**src/rtl/pair_tx_pkg.sv**
```systemverilog
// pair_tx shared types and constants.
// Operand pair layout, FSM encoding, expected-length helper.
package pair_tx_pkg;

  localparam int OP_W        = 8;
  localparam int CNT_W       = 9;
  localparam int DEPTH_DEF   = 4;
  localparam int TIMEOUT_DEF = 16;

  typedef enum logic [2:0] {
    S_IDLE,
    S_WAIT_RFD,
    S_OFFER,
    S_WAIT_HI,
    S_COUNT
  } state_e;

  typedef struct packed {
    logic [OP_W-1:0] x;
    logic [OP_W-1:0] y;
  } pair_t;

  // A zero max makes the consumer counter wrap, giving 256 cycles.
  function automatic logic [CNT_W-1:0] exp_of(input pair_t p);
    logic [OP_W-1:0]  m;
    logic [CNT_W-1:0] e;
    if ($signed(p.x) > $signed(p.y)) m = p.x;
    else                             m = p.y;
    e = {1'b0, m};
    if (e == '0) e = CNT_W'(256);
    return e;
  endfunction

endpackage

```
**src/rtl/pair_fifo.sv**
```systemverilog
// Synchronous FIFO of operand pairs.
// Head read is valid whenever not empty.
module pair_fifo
  import pair_tx_pkg::*;
#(
  parameter int DEPTH = DEPTH_DEF
) (
  input  logic  clk_i,
  input  logic  rst_i,
  input  logic  push_i,
  input  logic  pop_i,
  input  pair_t din_i,
  output pair_t head_o,
  output logic  full_o,
  output logic  empty_o
);

  localparam int AW = $clog2(DEPTH);

  pair_t         mem_q [DEPTH];
  logic [AW-1:0] wr_q;
  logic [AW-1:0] rd_q;
  logic [AW:0]   cnt_q;

  always_ff @(posedge clk_i) begin
    if (rst_i) begin
      wr_q  <= '0;
      rd_q  <= '0;
      cnt_q <= '0;
    end else begin
      if (push_i) wr_q <= wr_q + 1'b1;
      if (pop_i)  rd_q <= rd_q + 1'b1;
      case ({push_i, pop_i})
        2'b10:   cnt_q <= cnt_q + 1'b1;
        2'b01:   cnt_q <= cnt_q - 1'b1;
        default: ;
      endcase
    end
  end

  always_ff @(posedge clk_i) begin
    if (push_i) mem_q[wr_q] <= din_i;
  end

  assign head_o  = mem_q[rd_q];
  assign full_o  = (cnt_q == (AW+1)'(DEPTH));
  assign empty_o = (cnt_q == '0);

endmodule

```
**src/rtl/pair_tx.sv**
```systemverilog
// Operand-pair transmitter over the rfd/dav handshake.
// Measures the consumer pulse and flags mismatch or timeout.
module pair_tx
  import pair_tx_pkg::*;
#(
  parameter int DEPTH   = DEPTH_DEF,
  parameter int TIMEOUT = TIMEOUT_DEF
) (
  input  logic             clock,
  input  logic             reset,
  input  logic             load,
  input  logic [OP_W-1:0]  load_x,
  input  logic [OP_W-1:0]  load_y,
  output logic             full,
  output logic             ovf,
  input  logic             rfd_x,
  input  logic             rfd_y,
  output logic             dav_x,
  output logic             dav_y,
  output logic [OP_W-1:0]  x,
  output logic [OP_W-1:0]  y,
  input  logic             out,
  output logic [CNT_W-1:0] meas,
  output logic             meas_valid,
  output logic             err,
  output logic             busy
);

  localparam int TW = $clog2(TIMEOUT + 1);

  state_e state_q, state_d;

  pair_t head;
  logic  f_full, f_empty;
  logic  push, pop;
  logic  rfd_all, rfd_none;

  logic [OP_W-1:0]  x_q, x_d;
  logic [OP_W-1:0]  y_q, y_d;
  logic             dav_q, dav_d;
  logic [CNT_W-1:0] exp_q, exp_d;
  logic [TW-1:0]    tmr_q, tmr_d;
  logic [CNT_W-1:0] cnt_q, cnt_d;
  logic [CNT_W-1:0] meas_q, meas_d;
  logic             mv_q, mv_d;
  logic             err_q, err_d;
  logic             ovf_q, ovf_d;
  logic             tmo;

  assign rfd_all  = rfd_x & rfd_y;
  assign rfd_none = ~rfd_x & ~rfd_y;
  assign pop      = (state_q == S_OFFER) & rfd_none;
  // A full FIFO still accepts when the head leaves this cycle.
  assign push     = load & (~f_full | pop);
  assign ovf_d    = load & f_full & ~pop;
  assign tmo      = (tmr_q == TW'(TIMEOUT - 1));

  pair_fifo #(.DEPTH(DEPTH)) u_fifo (
    .clk_i   (clock),
    .rst_i   (reset),
    .push_i  (push),
    .pop_i   (pop),
    .din_i   ({load_x, load_y}),
    .head_o  (head),
    .full_o  (f_full),
    .empty_o (f_empty)
  );

  always_ff @(posedge clock) begin
    if (reset) begin
      state_q <= S_IDLE;
      x_q     <= '0;
      y_q     <= '0;
      dav_q   <= 1'b1;
      exp_q   <= '0;
      tmr_q   <= '0;
      cnt_q   <= '0;
      meas_q  <= '0;
      mv_q    <= 1'b0;
      err_q   <= 1'b0;
      ovf_q   <= 1'b0;
    end else begin
      state_q <= state_d;
      x_q     <= x_d;
      y_q     <= y_d;
      dav_q   <= dav_d;
      exp_q   <= exp_d;
      tmr_q   <= tmr_d;
      cnt_q   <= cnt_d;
      meas_q  <= meas_d;
      mv_q    <= mv_d;
      err_q   <= err_d;
      ovf_q   <= ovf_d;
    end
  end

  always_comb begin
    state_d = state_q;
    unique case (state_q)
      S_IDLE:     if (!f_empty) state_d = S_WAIT_RFD;
      S_WAIT_RFD: if (rfd_all)  state_d = S_OFFER;
      S_OFFER:    if (rfd_none) state_d = S_WAIT_HI;
      S_WAIT_HI: begin
        if (out)      state_d = S_COUNT;
        else if (tmo) state_d = S_IDLE;
      end
      S_COUNT:    if (!out)     state_d = S_IDLE;
      default:    state_d = S_IDLE;
    endcase
  end

  always_comb begin
    x_d    = x_q;
    y_d    = y_q;
    dav_d  = dav_q;
    exp_d  = exp_q;
    tmr_d  = tmr_q;
    cnt_d  = cnt_q;
    meas_d = meas_q;
    mv_d   = 1'b0;
    err_d  = err_q;
    unique case (state_q)
      S_IDLE: dav_d = 1'b1;
      S_WAIT_RFD: begin
        if (rfd_all) begin
          x_d   = head.x;
          y_d   = head.y;
          dav_d = 1'b0;
          exp_d = exp_of(head);
        end
      end
      S_OFFER: begin
        if (rfd_none) begin
          dav_d = 1'b1;
          tmr_d = '0;
        end
      end
      S_WAIT_HI: begin
        if (out) begin
          cnt_d = CNT_W'(1);
        end else if (tmo) begin
          meas_d = '0;
          err_d  = 1'b1;
          mv_d   = 1'b1;
        end else begin
          tmr_d = tmr_q + 1'b1;
        end
      end
      S_COUNT: begin
        if (out) begin
          if (cnt_q != '1) cnt_d = cnt_q + 1'b1;
        end else begin
          meas_d = cnt_q;
          err_d  = (cnt_q != exp_q);
          mv_d   = 1'b1;
        end
      end
      default: ;
    endcase
  end

  assign full       = f_full;
  assign ovf        = ovf_q;
  assign dav_x      = dav_q;
  assign dav_y      = dav_q;
  assign x          = x_q;
  assign y          = y_q;
  assign meas       = meas_q;
  assign meas_valid = mv_q;
  assign err        = err_q;
  assign busy       = (state_q != S_IDLE);

endmodule

```
**config.mk**
```make
export PLATFORM = asap7
export DESIGN_NAME = pair_tx
export DESIGN_NICKNAME = d
export VERILOG_FILES = /design/src/rtl/pair_tx_pkg.sv /design/src/rtl/pair_fifo.sv /design/src/rtl/pair_tx.sv
export SDC_FILE = /design/constraint.sdc
export NUM_CORES = 1
export LEC_CHECK = 0
export BUFFER_PORTS_ARGS = -buffer_cell BUFx2_ASAP7_75t_R
export CAP_MARGIN = 20
export CORE_MARGIN = 1.5
export CORE_UTILIZATION = 37
export CORNER = TC
export CTS_BUF_LIST = BUFx8_ASAP7_75t_R
export DETAILED_ROUTE_END_ITERATION = 16
export GPL_TIMING_DRIVEN = 0
export PLACE_DENSITY = 0.7
export SKIP_CTS_REPAIR_TIMING = 1
export SLEW_MARGIN = 25
export SYNTH_ARGS = -nofsm -noshare
export SYNTH_HDL_FRONTEND = slang
export SYNTH_SLANG_ARGS = --single-unit
export TNS_END_PERCENT = 20
```
**constraint.sdc**
```tcl
# times in ps, capacitances in fF
create_clock -name clock -period 376 [get_ports clock]
set_clock_uncertainty 5 [all_clocks]
set_input_delay 37.6 -clock clock [delete_from_list [all_inputs] [get_ports clock]]
set_output_delay 37.6 -clock clock [all_outputs]
set_load 1 [all_outputs]
```
# ---- Word-level counts from Yosys, hierarchy flattened
# Memories as Yosys holds them, arrays and structs flattened. A register that Yosys moved wholly into a read port is not among the register bits.
# Index checks and enable logic that the tools add are counted.
dict set report totals {
  ramBits 64
  output_inout_bits 32
  reg_bits 62
  n_memories 1
  word_cells 107
}
# name depth width rd rd_ports_with_merged_regs write_ports line_no
set memory_table {}
lappend memory_table {u_fifo.mem_q 4 16 1 1 1 pair_fifo.sv:20} ;# pair_t mem_q [DEPTH];
dict set report op_classes {
  mux 39
  magnitude_cmp 1
  reduce_logical 14
  add_sub_neg 6
  n_eq_ne 21
  n_bitwise 11
}
# cell count
set ops {}
lappend ops {{9-bit 2-to-1 mux} 7}
lappend ops {{9-bit one-hot mux with 2 select lines} 2}
lappend ops {{8-bit 2-to-1 mux} 3}
lappend ops {{2-bit inequality test (second input constant)} 10}
lappend ops {{3-bit 2-to-1 mux} 6}
lappend ops {{5-bit 2-to-1 mux} 3}
lappend ops {{3-bit one-hot mux with 5 select lines} 1}
lappend ops {{4-bit AND reduction} 3}
lappend ops {{1-bit 2-to-1 mux} 10}
lappend ops {{5-bit one-hot mux with 2 select lines} 1}
lappend ops {{9-bit by 1-bit adder with 9-bit output (second input constant)} 1}
lappend ops {{9-bit inequality test} 1}
lappend ops {{9-bit inequality test (second input constant)} 1}
lappend ops {{8-bit > comparator} 1}
lappend ops {{8-bit zero test} 1}
lappend ops {{1-bit bitwise AND} 6}
lappend ops {{3-bit by 2-bit == test with 1-bit output (second input constant)} 2}
lappend ops {{3-bit == test (second input constant)} 2}
lappend ops {{3-bit zero test} 2}
lappend ops {{3-bit one-hot mux with 2 select lines} 1}
lappend ops {{2-bit nonzero test} 3}
lappend ops {{3-bit nonzero test} 2}
lappend ops {{5-bit by 1-bit adder with 5-bit output (second input constant)} 1}
lappend ops {{5-bit by 4-bit == test with 1-bit output (second input constant)} 1}
lappend ops {{15 further kinds} 21}

# ---- Depth between registers and ports, before layout
# Gate-level depths: netlist of run 1.
dict set report depth {
  ltp_word 7
  mapped_depth 13
  depth_no_buf 10
}

# ---- Hierarchy
# A second synthesis of run 1 with hierarchy kept.
dict set report hier_totals {
  cells_unflattened 741
  hier_area_um2 93.327
}
# module area_each_um2 n_inst cells_each
set modules_own_cells {}
lappend modules_own_cells {pair_fifo 48.376 1 377}
lappend modules_own_cells {pair_tx 44.950 1 364}

# ---- Worst setup path after synthesis of run 1
# No wires, ideal clock.
dict set report synth_path {
  kind {register to register}
  startpoint {register (tool-made name)}
  endpoint {register exp_q[8]}
  setup_ps 21.6
  arrival_ps 407.8
  required_ps 349.4
  stages_incl_launch_ff 12
  synth_period_minus_slack_ps 434.4
  setup_slack_ps -58.4
  path_buffers 1
  path_cell_list {DFFHQNx1 -> INVx2 -> BUFx3 -> OA211x2 -> AO21x1 -> AND2x2 -> OR4x1 -> OA31x2 -> OA21x2 -> OR5x1 -> AO222x2 -> AOI21x1}
}
# element line_no
set synth_rtl {}
lappend synth_rtl {{to (signal assigned)} pair_tx.sv:87} ;# exp_q <= exp_d;
lappend synth_rtl {{to (decl)} pair_tx.sv:41} ;# logic [CNT_W-1:0] exp_q, exp_d;

==> results of run 1 <==
==> routing by layer <==
| layer | routed length, µm | GRT usage, % | vias up |
|---|---|---|---|
| M1 | - | - | 2516 |
| M4 | 151 | 1.91 | 40 |
| M5 | 36 | 1.55 | 0 |
| M6 | 0 | 0 | 0 |
| M3 | 889 | 12.7 | 296 |
| M7 | 0 | 0 | - |
| M2 | 763 | 15.0 | 3358 |
==> state kept, by name, indices dropped and copies added (netlist names), named ones only <==
signal / flops
cnt_q: 9
dav_x: 1
err: 1
exp_q: 9
meas: 9
meas_valid: 1
ovf: 1
state_q: 3
tmr_q: 5
u_fifo.cnt_q: 3
u_fifo.mem_q: 64
u_fifo.rd_q: 2
u_fifo.wr_q: 2
x: 8
y: 8
==> area by class of cell <==
class	count	area, µm²
fillers	1203	135
well taps	114	3.32
flip-flops and latches	128	37.3
inverters	75	3.30
repair buffers	79	5.92
clock buffers	18	3.15
plain buffers	43	4.05
clock inverters	12	0.860
multi-input cells	445	46.1
==> path summary, 6_finish.rpt <==
kind                            cells after the start       from  endpoint  slack (ps)
worst max-delay path                               11  flip-flop  exp_q[8]         -68
worst min-delay path                                3        out  tmr_q[0]           6
worst max register to register                     11  flip-flop  exp_q[8]         -68
worst min register to register                      1   tmr_q[3]  tmr_q[3]          48
==> stage by stage <==
step           area, µm²  hold slack (ps)  utilization [%]  total power [mW]  setup WS, ps
5_1_grt              104             3.33             43.5              1.29         -73.7
4_1_cts              101            -5.79             42.4              1.25         -98.3
3_3_place_gp        97.4             48.4             40.7             0.920          -101
6_report             104             5.51             43.5              1.26         -67.6
2_1_floorplan       90.2             34.7                -             0.878         -50.2
3_5_place_dp        97.4             48.4             40.7             0.923         -98.8
==> power groups by stage <==
| stage | Combinational, mW | Sequential (mW) | Clock, mW |
|---|---|---|---|
| 2_1_floorplan | 0.281 | 0.596 | 0 |
| 3_3_place_gp | 0.319 | 0.601 | 0 |
| 3_5_place_dp | 0.322 | 0.601 | 0 |
| 4_1_cts | 0.323 | 0.588 | 0.334 |
| 5_1_grt | 0.356 | 0.593 | 0.346 |
| 6_report | 0.338 | 0.588 | 0.332 |
==> cell usage in the layout (no fill, tap or decap), types with 5 or more instances in the layout <==
master / netlist / routed
OAI21x1: 19 / 19
OAI22x1: 7 / 7
XNOR2x2: 9 / 9
DFFHQNx1: 128 / 127
INVx3: 0 / 5
OA21x2: 60 / 60
INVx1: 74 / 75
AOI21x1: 9 / 9
BUFx8: 0 / 18
AND3x1: 8 / 8
OR2x2: 26 / 26
AO21x2: 2 / 8
BUFx2: 35 / 103
BUFx3: 4 / 8
AOI211x1: 10 / 10
OR3x1: 24 / 23
OA211x2: 47 / 47
XOR2x2: 7 / 7
NAND2x1: 89 / 89
NOR2x1: 35 / 31
AND2x2: 24 / 24
OR4x1: 6 / 6
AO21x1: 39 / 33
==> cell families (layout without fill, tap and decap cells) <==
family                     after synthesis  after routing  share of synthesized area [%]
and+or+nand+nor                        222            222                           22.0
buffers and inverters                  118            227                           7.75
adders and majority gates                3              3                          0.437
xor gates and xnor gates                17             17                           3.04
DFF                                    128            128                           41.4
AOI/OAI and AO/OA                      203            203                           25.4
==> tightest hold or removal path: stages <==
cell	delay, ps
BUFx2	21
OAI21x1	10
AND3x1	17
==> results.yml, run 1 <==
outcome:
  outcome: "finished, violations left"
  violations: "setup timing"
critical_path:
  worstPathCellList: "BUFx12, BUFx4f, OA211x2, AO21x2, XOR2x2, OR4x1, OA31x2, OA21x2, OR5x1, AO222x2, AOI21x1"
  cp_slowest_cell: "DFFHQNx1"
  crit_fanout: 10
  cp.required_ps: 418
  cp-end-kind: "flip-flop"
  cp-start-kind: "flip-flop"
  crit_arrival_ps: 485
  slowest_delay_ps: 57
  worstSetupPathType: "reg2reg"
  crit_buf_inv: 2
  cp_top_family: "compound AO/OA/AOI/OAI gates"
pwr:
  pwr-share-seq_pct: 46.7
  p_switching_uw: 364
  pwr-share-clk_pct: 26.4
  pwr-share-comb_pct: 26.9
  ir_drop_mv: 5.12
  switching_share_pct: 28.9
  power.density_mw_per_mm2: 12100
  leakage_nw: 96.6
  internal-power_uw: 894
cts:
  cts_buffer_depth: 2
  clk_pin_slew_ps: 16
  cts_tree: "done"
  htree_levels: 4
  clk_latency_ps: 63
  cts_root_buf: "BUFx8"
  clock_sinks: 128
  cts_buffers: 17
global_route:
  grt_util_all_layers_pct: 6.41
  first_global_vias: 5477
  grt_first_pass_wirelength_mm: 2.82
  overflow: 0
  grt_max_degree: 17
yosys:
  syn_inst: 691
  synth_top_area_cell: "DFFHQNx1"
  syn_area_um2: 90.1
  synthMostInstantiatedCell: "DFFHQNx1"
  synth_top_cells_by_count: "DFFHQNx1 (128), NAND2x1 (89), INVx1 (74), OA21x2 (60), OA211x2 (47)"
  ys_ff_latch: 128
  synth_area_leaders: "DFFHQNx1 (41%), NAND2x1 (8.6%), OA21x2 (6.8%)"
  async_flop_share_pct: 0
  ys_seq_area_share_pct: 41.4
  syn_area_per_cell_um2: 0.130
  synthFlopType: "DFFHQNx1"
  yosys.cell_types.count: 37
  yosys.area.top_type_share_pct: 41.4
  yosys_warnings: 1
  synth_nets: 713
routing:
  vias: 6210
  vias_per_cell: 6.79
  post_drt_wl_per_cell_um: 2.01
  dr.pass1.iters: 4
  drt_iter0_markers: 152
  drcViolationCount: 0
  routed_wl_mm: 1.84
  ant_nets: 0
floorplan:
  fp.dieArea_um2: 346
  die_h_um: 18.6
  ioPinCount: 54
  start_util_pct: 37.6
  core_area_um2: 239
  num_rows: 57
  fp.dieW_um: 18.6
timing:
  fin_ws_ps: -67.6
  period_minus_slack_ps: 444
  drv_slew: 0
  rsz0062_at_grt: "yes"
  tightest_slew_ps: 77.1
  final_hold_viol_count: 0
  fin_setup_tns_ps: -420
  slew_headroom_pct: 75.9
  finalCritPeriodShare_pct: 118
  setup_viol_count_final: 9
  fmax_mhz: 2250
place:
  gp_congestion: 0.551
  port_buffers: 53
  placed_cells: 858
  hpwl_mm: 1.33
layout:
  stdcell_count: 914
  diodes: 0
  areaGrowthSynthToFinish_pct: 15.5
  final_net_count: 811
  layout-drive-gt1-share_pct: 43.3
flow_run:
  maxCapViolCount: 0
min_path:
  hp-class: "in2reg"
Power figures use the tool's default switching activity.
==> inputs of run 2 (changes only) <==
Settings changed: ABC_AREA from default to 1, PLACE_DENSITY 0.7 to 0.69.
==> run 2 against run 1 <==
The flow still finishes with violations (setup timing). Register-to-register slack better by 44 ps. Core utilization up 1.5 points. Flip-flop and latch count unchanged. Synthesized area up 7.3%. Via count up 7.0%. Worst hold slack better by 0.41 ps. Routed wire length up 3.0%. Die area up 6.1%. Synthesized cell count up 10%. Critical path type unchanged. Largest cell class unchanged.
==> results.yml, run 2 <==
routing:
  wl_m3_um: 925
  drt_iter0_markers: 94
  drcViolationCount: 0
  vias_per_cell: 6.48
  routed_wl_mm: 1.90
  dr.pass1.iters: 4
  post_drt_wl_per_cell_um: 1.85
  wl_m2_um: 814
  ant_nets: 0
  vias: 6644
  routed.top_layer: "M5"
  dr_wl_m4_um: 123
global_route:
  grt_util_all_layers_pct: 6.20
  first_global_vias: 5808
  overflow: 0
  grt_max_degree: 17
  grt_first_pass_wirelength_mm: 2.92
place:
  gp_congestion: 0.530
  hpwl_mm: 1.38
  port_buffers: 52
layout:
  diodes: 0
  areaGrowthSynthToFinish_pct: 19.6
  layout_commonest_cell: "DFFHQNx1"
  largest_register_ffs: 64
  layout-drive-gt1-share_pct: 39.1
  final_net_count: 917
  nFillCells: 1252
  mostFrequentLayoutCells: "DFFHQNx1 (128), OA21x2 (100), NAND2x1 (99)"
  final_util_pct: 45.0
  regMostFlops: "u_fifo.mem_q"
floorplan:
  core_area_um2: 257
  fp.dieW_um: 19.2
  ioPinCount: 54
  num_rows: 59
  die_h_um: 19.2
  start_util_pct: 37.6
  fp.dieArea_um2: 367
pwr:
  internal-power_mw: 1.05
  leakage_nw: 109
  pwr-share-clk_pct: 22.5
  power.density_mw_per_mm2: 13700
  pwr-share-seq_pct: 38.3
  pwr-share-comb_pct: 39.2
  ir_drop_mv: 5.64
  p_switching_uw: 535
  finalPower_mw: 1.58
  switching_share_pct: 33.8
critical_path:
  cp-end-kind: "flip-flop"
  cp.required_ps: 426
  r2r_end: "exp_q[8]"
  crit_fanout: 8
  crit_arrival_ps: 449
  cp-start-kind: "flip-flop"
  r2r_setup_slack_ps: -23
  worst-r2r-cell-count: 17
  worstSetupPathType: "reg2reg"
yosys:
  yosys_warnings: 1
  synthMostInstantiatedCell: "DFFHQNx1"
  ys_seq_area_share_pct: 38.6
  async_flop_share_pct: 0
  yosys.cell_types.count: 31
  syn_area_per_cell_um2: 0.127
  synthFlopType: "DFFHQNx1"
  syn_area_um2: 96.7
  syn_inst: 763
  synth_top_cells_by_count: "DFFHQNx1 (128), NAND2x1 (102), OA21x2 (100), NOR2x1 (90), INVx1 (78)"
  yosys.area.top_type_share_pct: 38.6
  ys_ff_latch: 128
  synth_nets: 785
  synth_top_area_cell: "DFFHQNx1"
  synth_area_leaders: "DFFHQNx1 (39%), OA21x2 (11%), NAND2x1 (9.2%)"
timing:
  final_hold_viol_count: 0
  finalCritPeriodShare_pct: 106
  slew_headroom_pct: 75.2
  fin_ws_ps: -23.5
  period_minus_slack_ps: 399
  fmax_mhz: 2500
  drv_slew: 0
  tightest_slew_ps: 79.4
  rsz0062_at_grt: "yes"
  setup_viol_count_final: 8
cts:
  clock_sinks: 128
  clk_latency_ps: 63
  cts_root_buf: "BUFx8"
  cts_tree: "done"
  cts_buffers: 17
  htree_levels: 4
  cts_buffer_depth: 2
  clk_pin_slew_ps: 15
flow_run:
  maxCapViolCount: 0
outcome:
  outcome: "finished, violations left"
  violations: "setup timing"
min_path:
  min_to: "ovf"
  holdCritStartpoint: "load"
  hold_depth: 3
  hp-class: "in2reg"
## run 2: layout make-up
class	instances	area (µm²)	area share, %
clock buffers	21	3.67	3.18
clock inverters	11	0.773	0.668
inverters	80	3.76	3.25
flip-flops and latches	128	37.3	32.3
repair buffers	113	9.39	8.12
well taps	118	3.44	2.98
plain buffers	37	3.81	3.29
multi-input cells	518	53.5	46.2
## run 2: through the flow
| step | setup TNS (ps) | instances | instance area, µm² | hold WS, ps | setup WS (ps) |
|---|---|---|---|---|---|
| after floorplan | -33.3 | 763 | 97.2 | 35.2 | -20.3 |
| after global placement | -1359 | 933 | 104 | 54.6 | -62.3 |
| after detailed placement | -1636 | 933 | 104 | 55.1 | -61.2 |
| after CTS | -1530 | 965 | 109 | -13.2 | -66.6 |
| after global routing | -179 | 1026 | 116 | 2.83 | -40.0 |
| final | -56.9 | 1026 | 116 | 5.92 | -23.5 |
## run 2: layer usage
layer	vias to the layer above	global-route usage [%]
M7	-	0
M4	40	1.80
M2	3597	14.6
M3	246	12.2
M1	2761	-
M6	0	0
M5	0	1.59
## run 2: worst max path at each step
stage	startpoint	endpoint	depth (start not counted)
after detailed placement	flip-flop	exp_q[8]	17
after CTS	flip-flop	exp_q[8]	17
after global placement	flip-flop	exp_q[8]	16
after global routing	flip-flop	exp_q[8]	18
final	flip-flop	exp_q[8]	17
after floorplan	flip-flop	exp_q[8]	16
## run 2: cells by family (layout without fill, tap and decap cells)
| logic type | count (synthesis) | after routing | synth area share (%) |
|---|---|---|---|
| AO/OA/AOI/OAI | 229 | 229 | 25.9 |
| buffers and inverters | 117 | 262 | 7.27 |
| AND/OR/NAND/NOR | 272 | 272 | 25.4 |
| XOR/XNOR | 17 | 17 | 2.82 |
| flip-flops | 128 | 128 | 38.6 |
## run 2: power by group through the flow
stage	clock network (mW)	logic, mW	registers (mW)
6_report	0.357	0.620	0.607
5_1_grt	0.374	0.651	0.611
4_1_cts	0.360	0.545	0.607
3_5_place_dp	0	0.543	0.620
3_3_place_gp	0	0.540	0.620
2_1_floorplan	0	0.484	0.614
## run 2: worst max-delay path, cell delays in order (launching register included)
cell and delay, ps:
DFFHQNx1 54, BUFx6f 25, INVx8 12, BUFx12f 21, NOR2x1 18, NOR2x1 19
NOR2x2 17, XNOR2x2 40, NAND2x2 19, NOR2x2 19, NAND2x2 17, NAND2x2 23
NAND3x1 26, NAND2x1 15, NAND2x1 16, NOR2x1 14, NAND2x1 15, AOI21x1 10
==> inputs of run 3 (changes only) <==
Settings changed: CELL_PAD_IN_SITES_DETAIL_PLACEMENT from default to 1, CELL_PAD_IN_SITES_GLOBAL_PLACEMENT from default to 1, PLACE_DENSITY 0.69 to 0.8.
==> run 3 against run 2 <==
The run still ends with setup timing unresolved. Die area unchanged. Combinational power is essentially flat. First-iteration DRC count decreased by 15%. Routed wire length rose by 9.2%. Maximum frequency is 3.8% lower. Clock power shrank 3%. Global-route usage rose by 0.41 points. Power shrank 0.66%. Non-clock buffer count shrank 3. Sequential power barely moved. Worst hold slack worse by 2.5 ps. Critical endpoint unchanged. Largest cell class unchanged. Highest routed layer unchanged.
==> results.yml, run 3 (synthesized netlist as in run 2, its figures left out) <==
outcome:
  outcome: "finished, violations left"
  violations: "setup timing"
cts:
  htree_levels: 4
  cts_root_buf: "BUFx8"
  cts_buffers: 17
  clock_sinks: 128
  clk_pin_slew_ps: 18
  cts_tree: "done"
  clk_latency_ps: 66
  cts_buffer_depth: 2
timing:
  finalCritPeriodShare_pct: 110
  drv_slew: 0
  final_hold_viol_count: 0
  fmax_mhz: 2410
  rsz0062_at_grt: "yes"
  tightest_slew_ps: 79.3
  period_minus_slack_ps: 415
  slew_headroom_pct: 75.2
  setup_viol_count_final: 8
  fin_ws_ps: -39.4
  fin_setup_tns_ps: -168
critical_path:
  worstSetupPathType: "reg2reg"
  cp-end-kind: "flip-flop"
  cp-start-kind: "flip-flop"
  cp.required_ps: 419
  crit_fanout: 10
  crit_arrival_ps: 459
pwr:
  pwr-share-comb_pct: 39.4
  pwr-share-seq_pct: 38.5
  switching_share_pct: 35.0
  pwr-share-clk_pct: 22.1
  p_switching_uw: 551
  ir_drop_mv: 4.29
  leakage_nw: 107
  internal-power_mw: 1.02
  finalPower_mw: 1.57
  power.density_mw_per_mm2: 13700
routing:
  vias_per_cell: 6.63
  drt_iter0_markers: 80
  dr.pass1.iters: 3
  drcViolationCount: 0
  routed_wl_mm: 2.07
  post_drt_wl_per_cell_um: 2.02
  vias: 6783
  ant_nets: 0
floorplan:
  die_h_um: 19.2
  fp.dieArea_um2: 367
  ioPinCount: 54
  num_rows: 59
  core_area_um2: 257
  start_util_pct: 37.6
  fp.dieW_um: 19.2
global_route:
  grt_first_pass_wirelength_mm: 3.12
  grt_max_degree: 17
  first_global_vias: 6223
  grt_util_all_layers_pct: 6.60
  overflow: 0
layout:
  mostFrequentLayoutCells: "DFFHQNx1 (127), NAND2x1 (100), OA21x2 (100)"
  diodes: 0
  layout-drive-gt1-share_pct: 38.9
  final_net_count: 914
  stdcell_area_um2: 115
  areaGrowthSynthToFinish_pct: 18.7
  layout_commonest_cell: "DFFHQNx1"
  regMostFlops: "u_fifo.mem_q"
  largest_register_ffs: 64
flow_run:
  maxCapViolCount: 0
min_path:
  hp-class: "in2reg"
place:
  port_buffers: 52
  dpl_cell_area_um2: 104
  gp_congestion: 0.537
  dp_slack_ps: -65.4
  hpwl_mm: 1.48
run 3: routing by layer:
layer	wire length (µm)	track usage, %	up-vias
M1	-	-	2755
M2	861	14.9	3783
M3	1070	14.0	207
M4	112	1.84	38
M5	31	1.21	0
M6	0	0	0
M7	0	0	-
run 3: cell type report:
type | count | area, µm²
Fill cell | 1672 | 142
Multi-Input combinational cell | 518 | 53.3
Sequential cell | 128 | 37.3
Timing Repair Buffer | 110 | 8.95
Buffer | 37 | 3.79
Inverter | 80 | 3.69
Tap cell | 118 | 3.44
Clock buffer | 18 | 3.15
Clock inverter | 14 | 1.11
run 3: through the flow:
| stage | utilization, % | hold slack, ps | std cells |
|---|---|---|---|
| floorplan | - | 35.2 | 763 |
| global placement | 40.6 | 54.6 | 933 |
| detailed placement | 40.6 | 54.7 | 933 |
| CTS | 42.3 | -14.4 | 965 |
| global route | 44.6 | 1.62 | 1023 |
| finish | 44.6 | 3.47 | 1023 |
run 3: worst paths after layout:
check	start	endpoint	slack, ps	depth (start not counted)
min reg2reg	tmr_q[4]	tmr_q[4]	57	2
max	flip-flop	exp_q[8]	-39	17
min	load	ovf	3	3
max reg2reg	flip-flop	exp_q[8]	-39	17
run 3: critical path, cell delays in order, from the launching register on:
cell and delay (ps):
DFFHQNx1 58, BUFx6f 26, INVx6 12, BUFx4f 28
NOR2x1 15, NOR2x1 14, NOR2x1 31, XNOR2x2 46
NAND2x1 16, NOR2x1 16, AOI21x1 16, BUFx6f 25
NAND3x1 14, NAND2x1 24, NAND2x1 14, NOR2x1 13
NAND2x1 11, AOI21x1 12
run 3: power by group through the flow:
stage	clock network, mW	logic (mW)	registers [mW]
floorplan	0	0.484	0.614
global placement	0	0.542	0.619
detailed placement	0	0.546	0.620
CTS	0.350	0.548	0.607
global route	0.361	0.650	0.611
finish	0.348	0.620	0.606
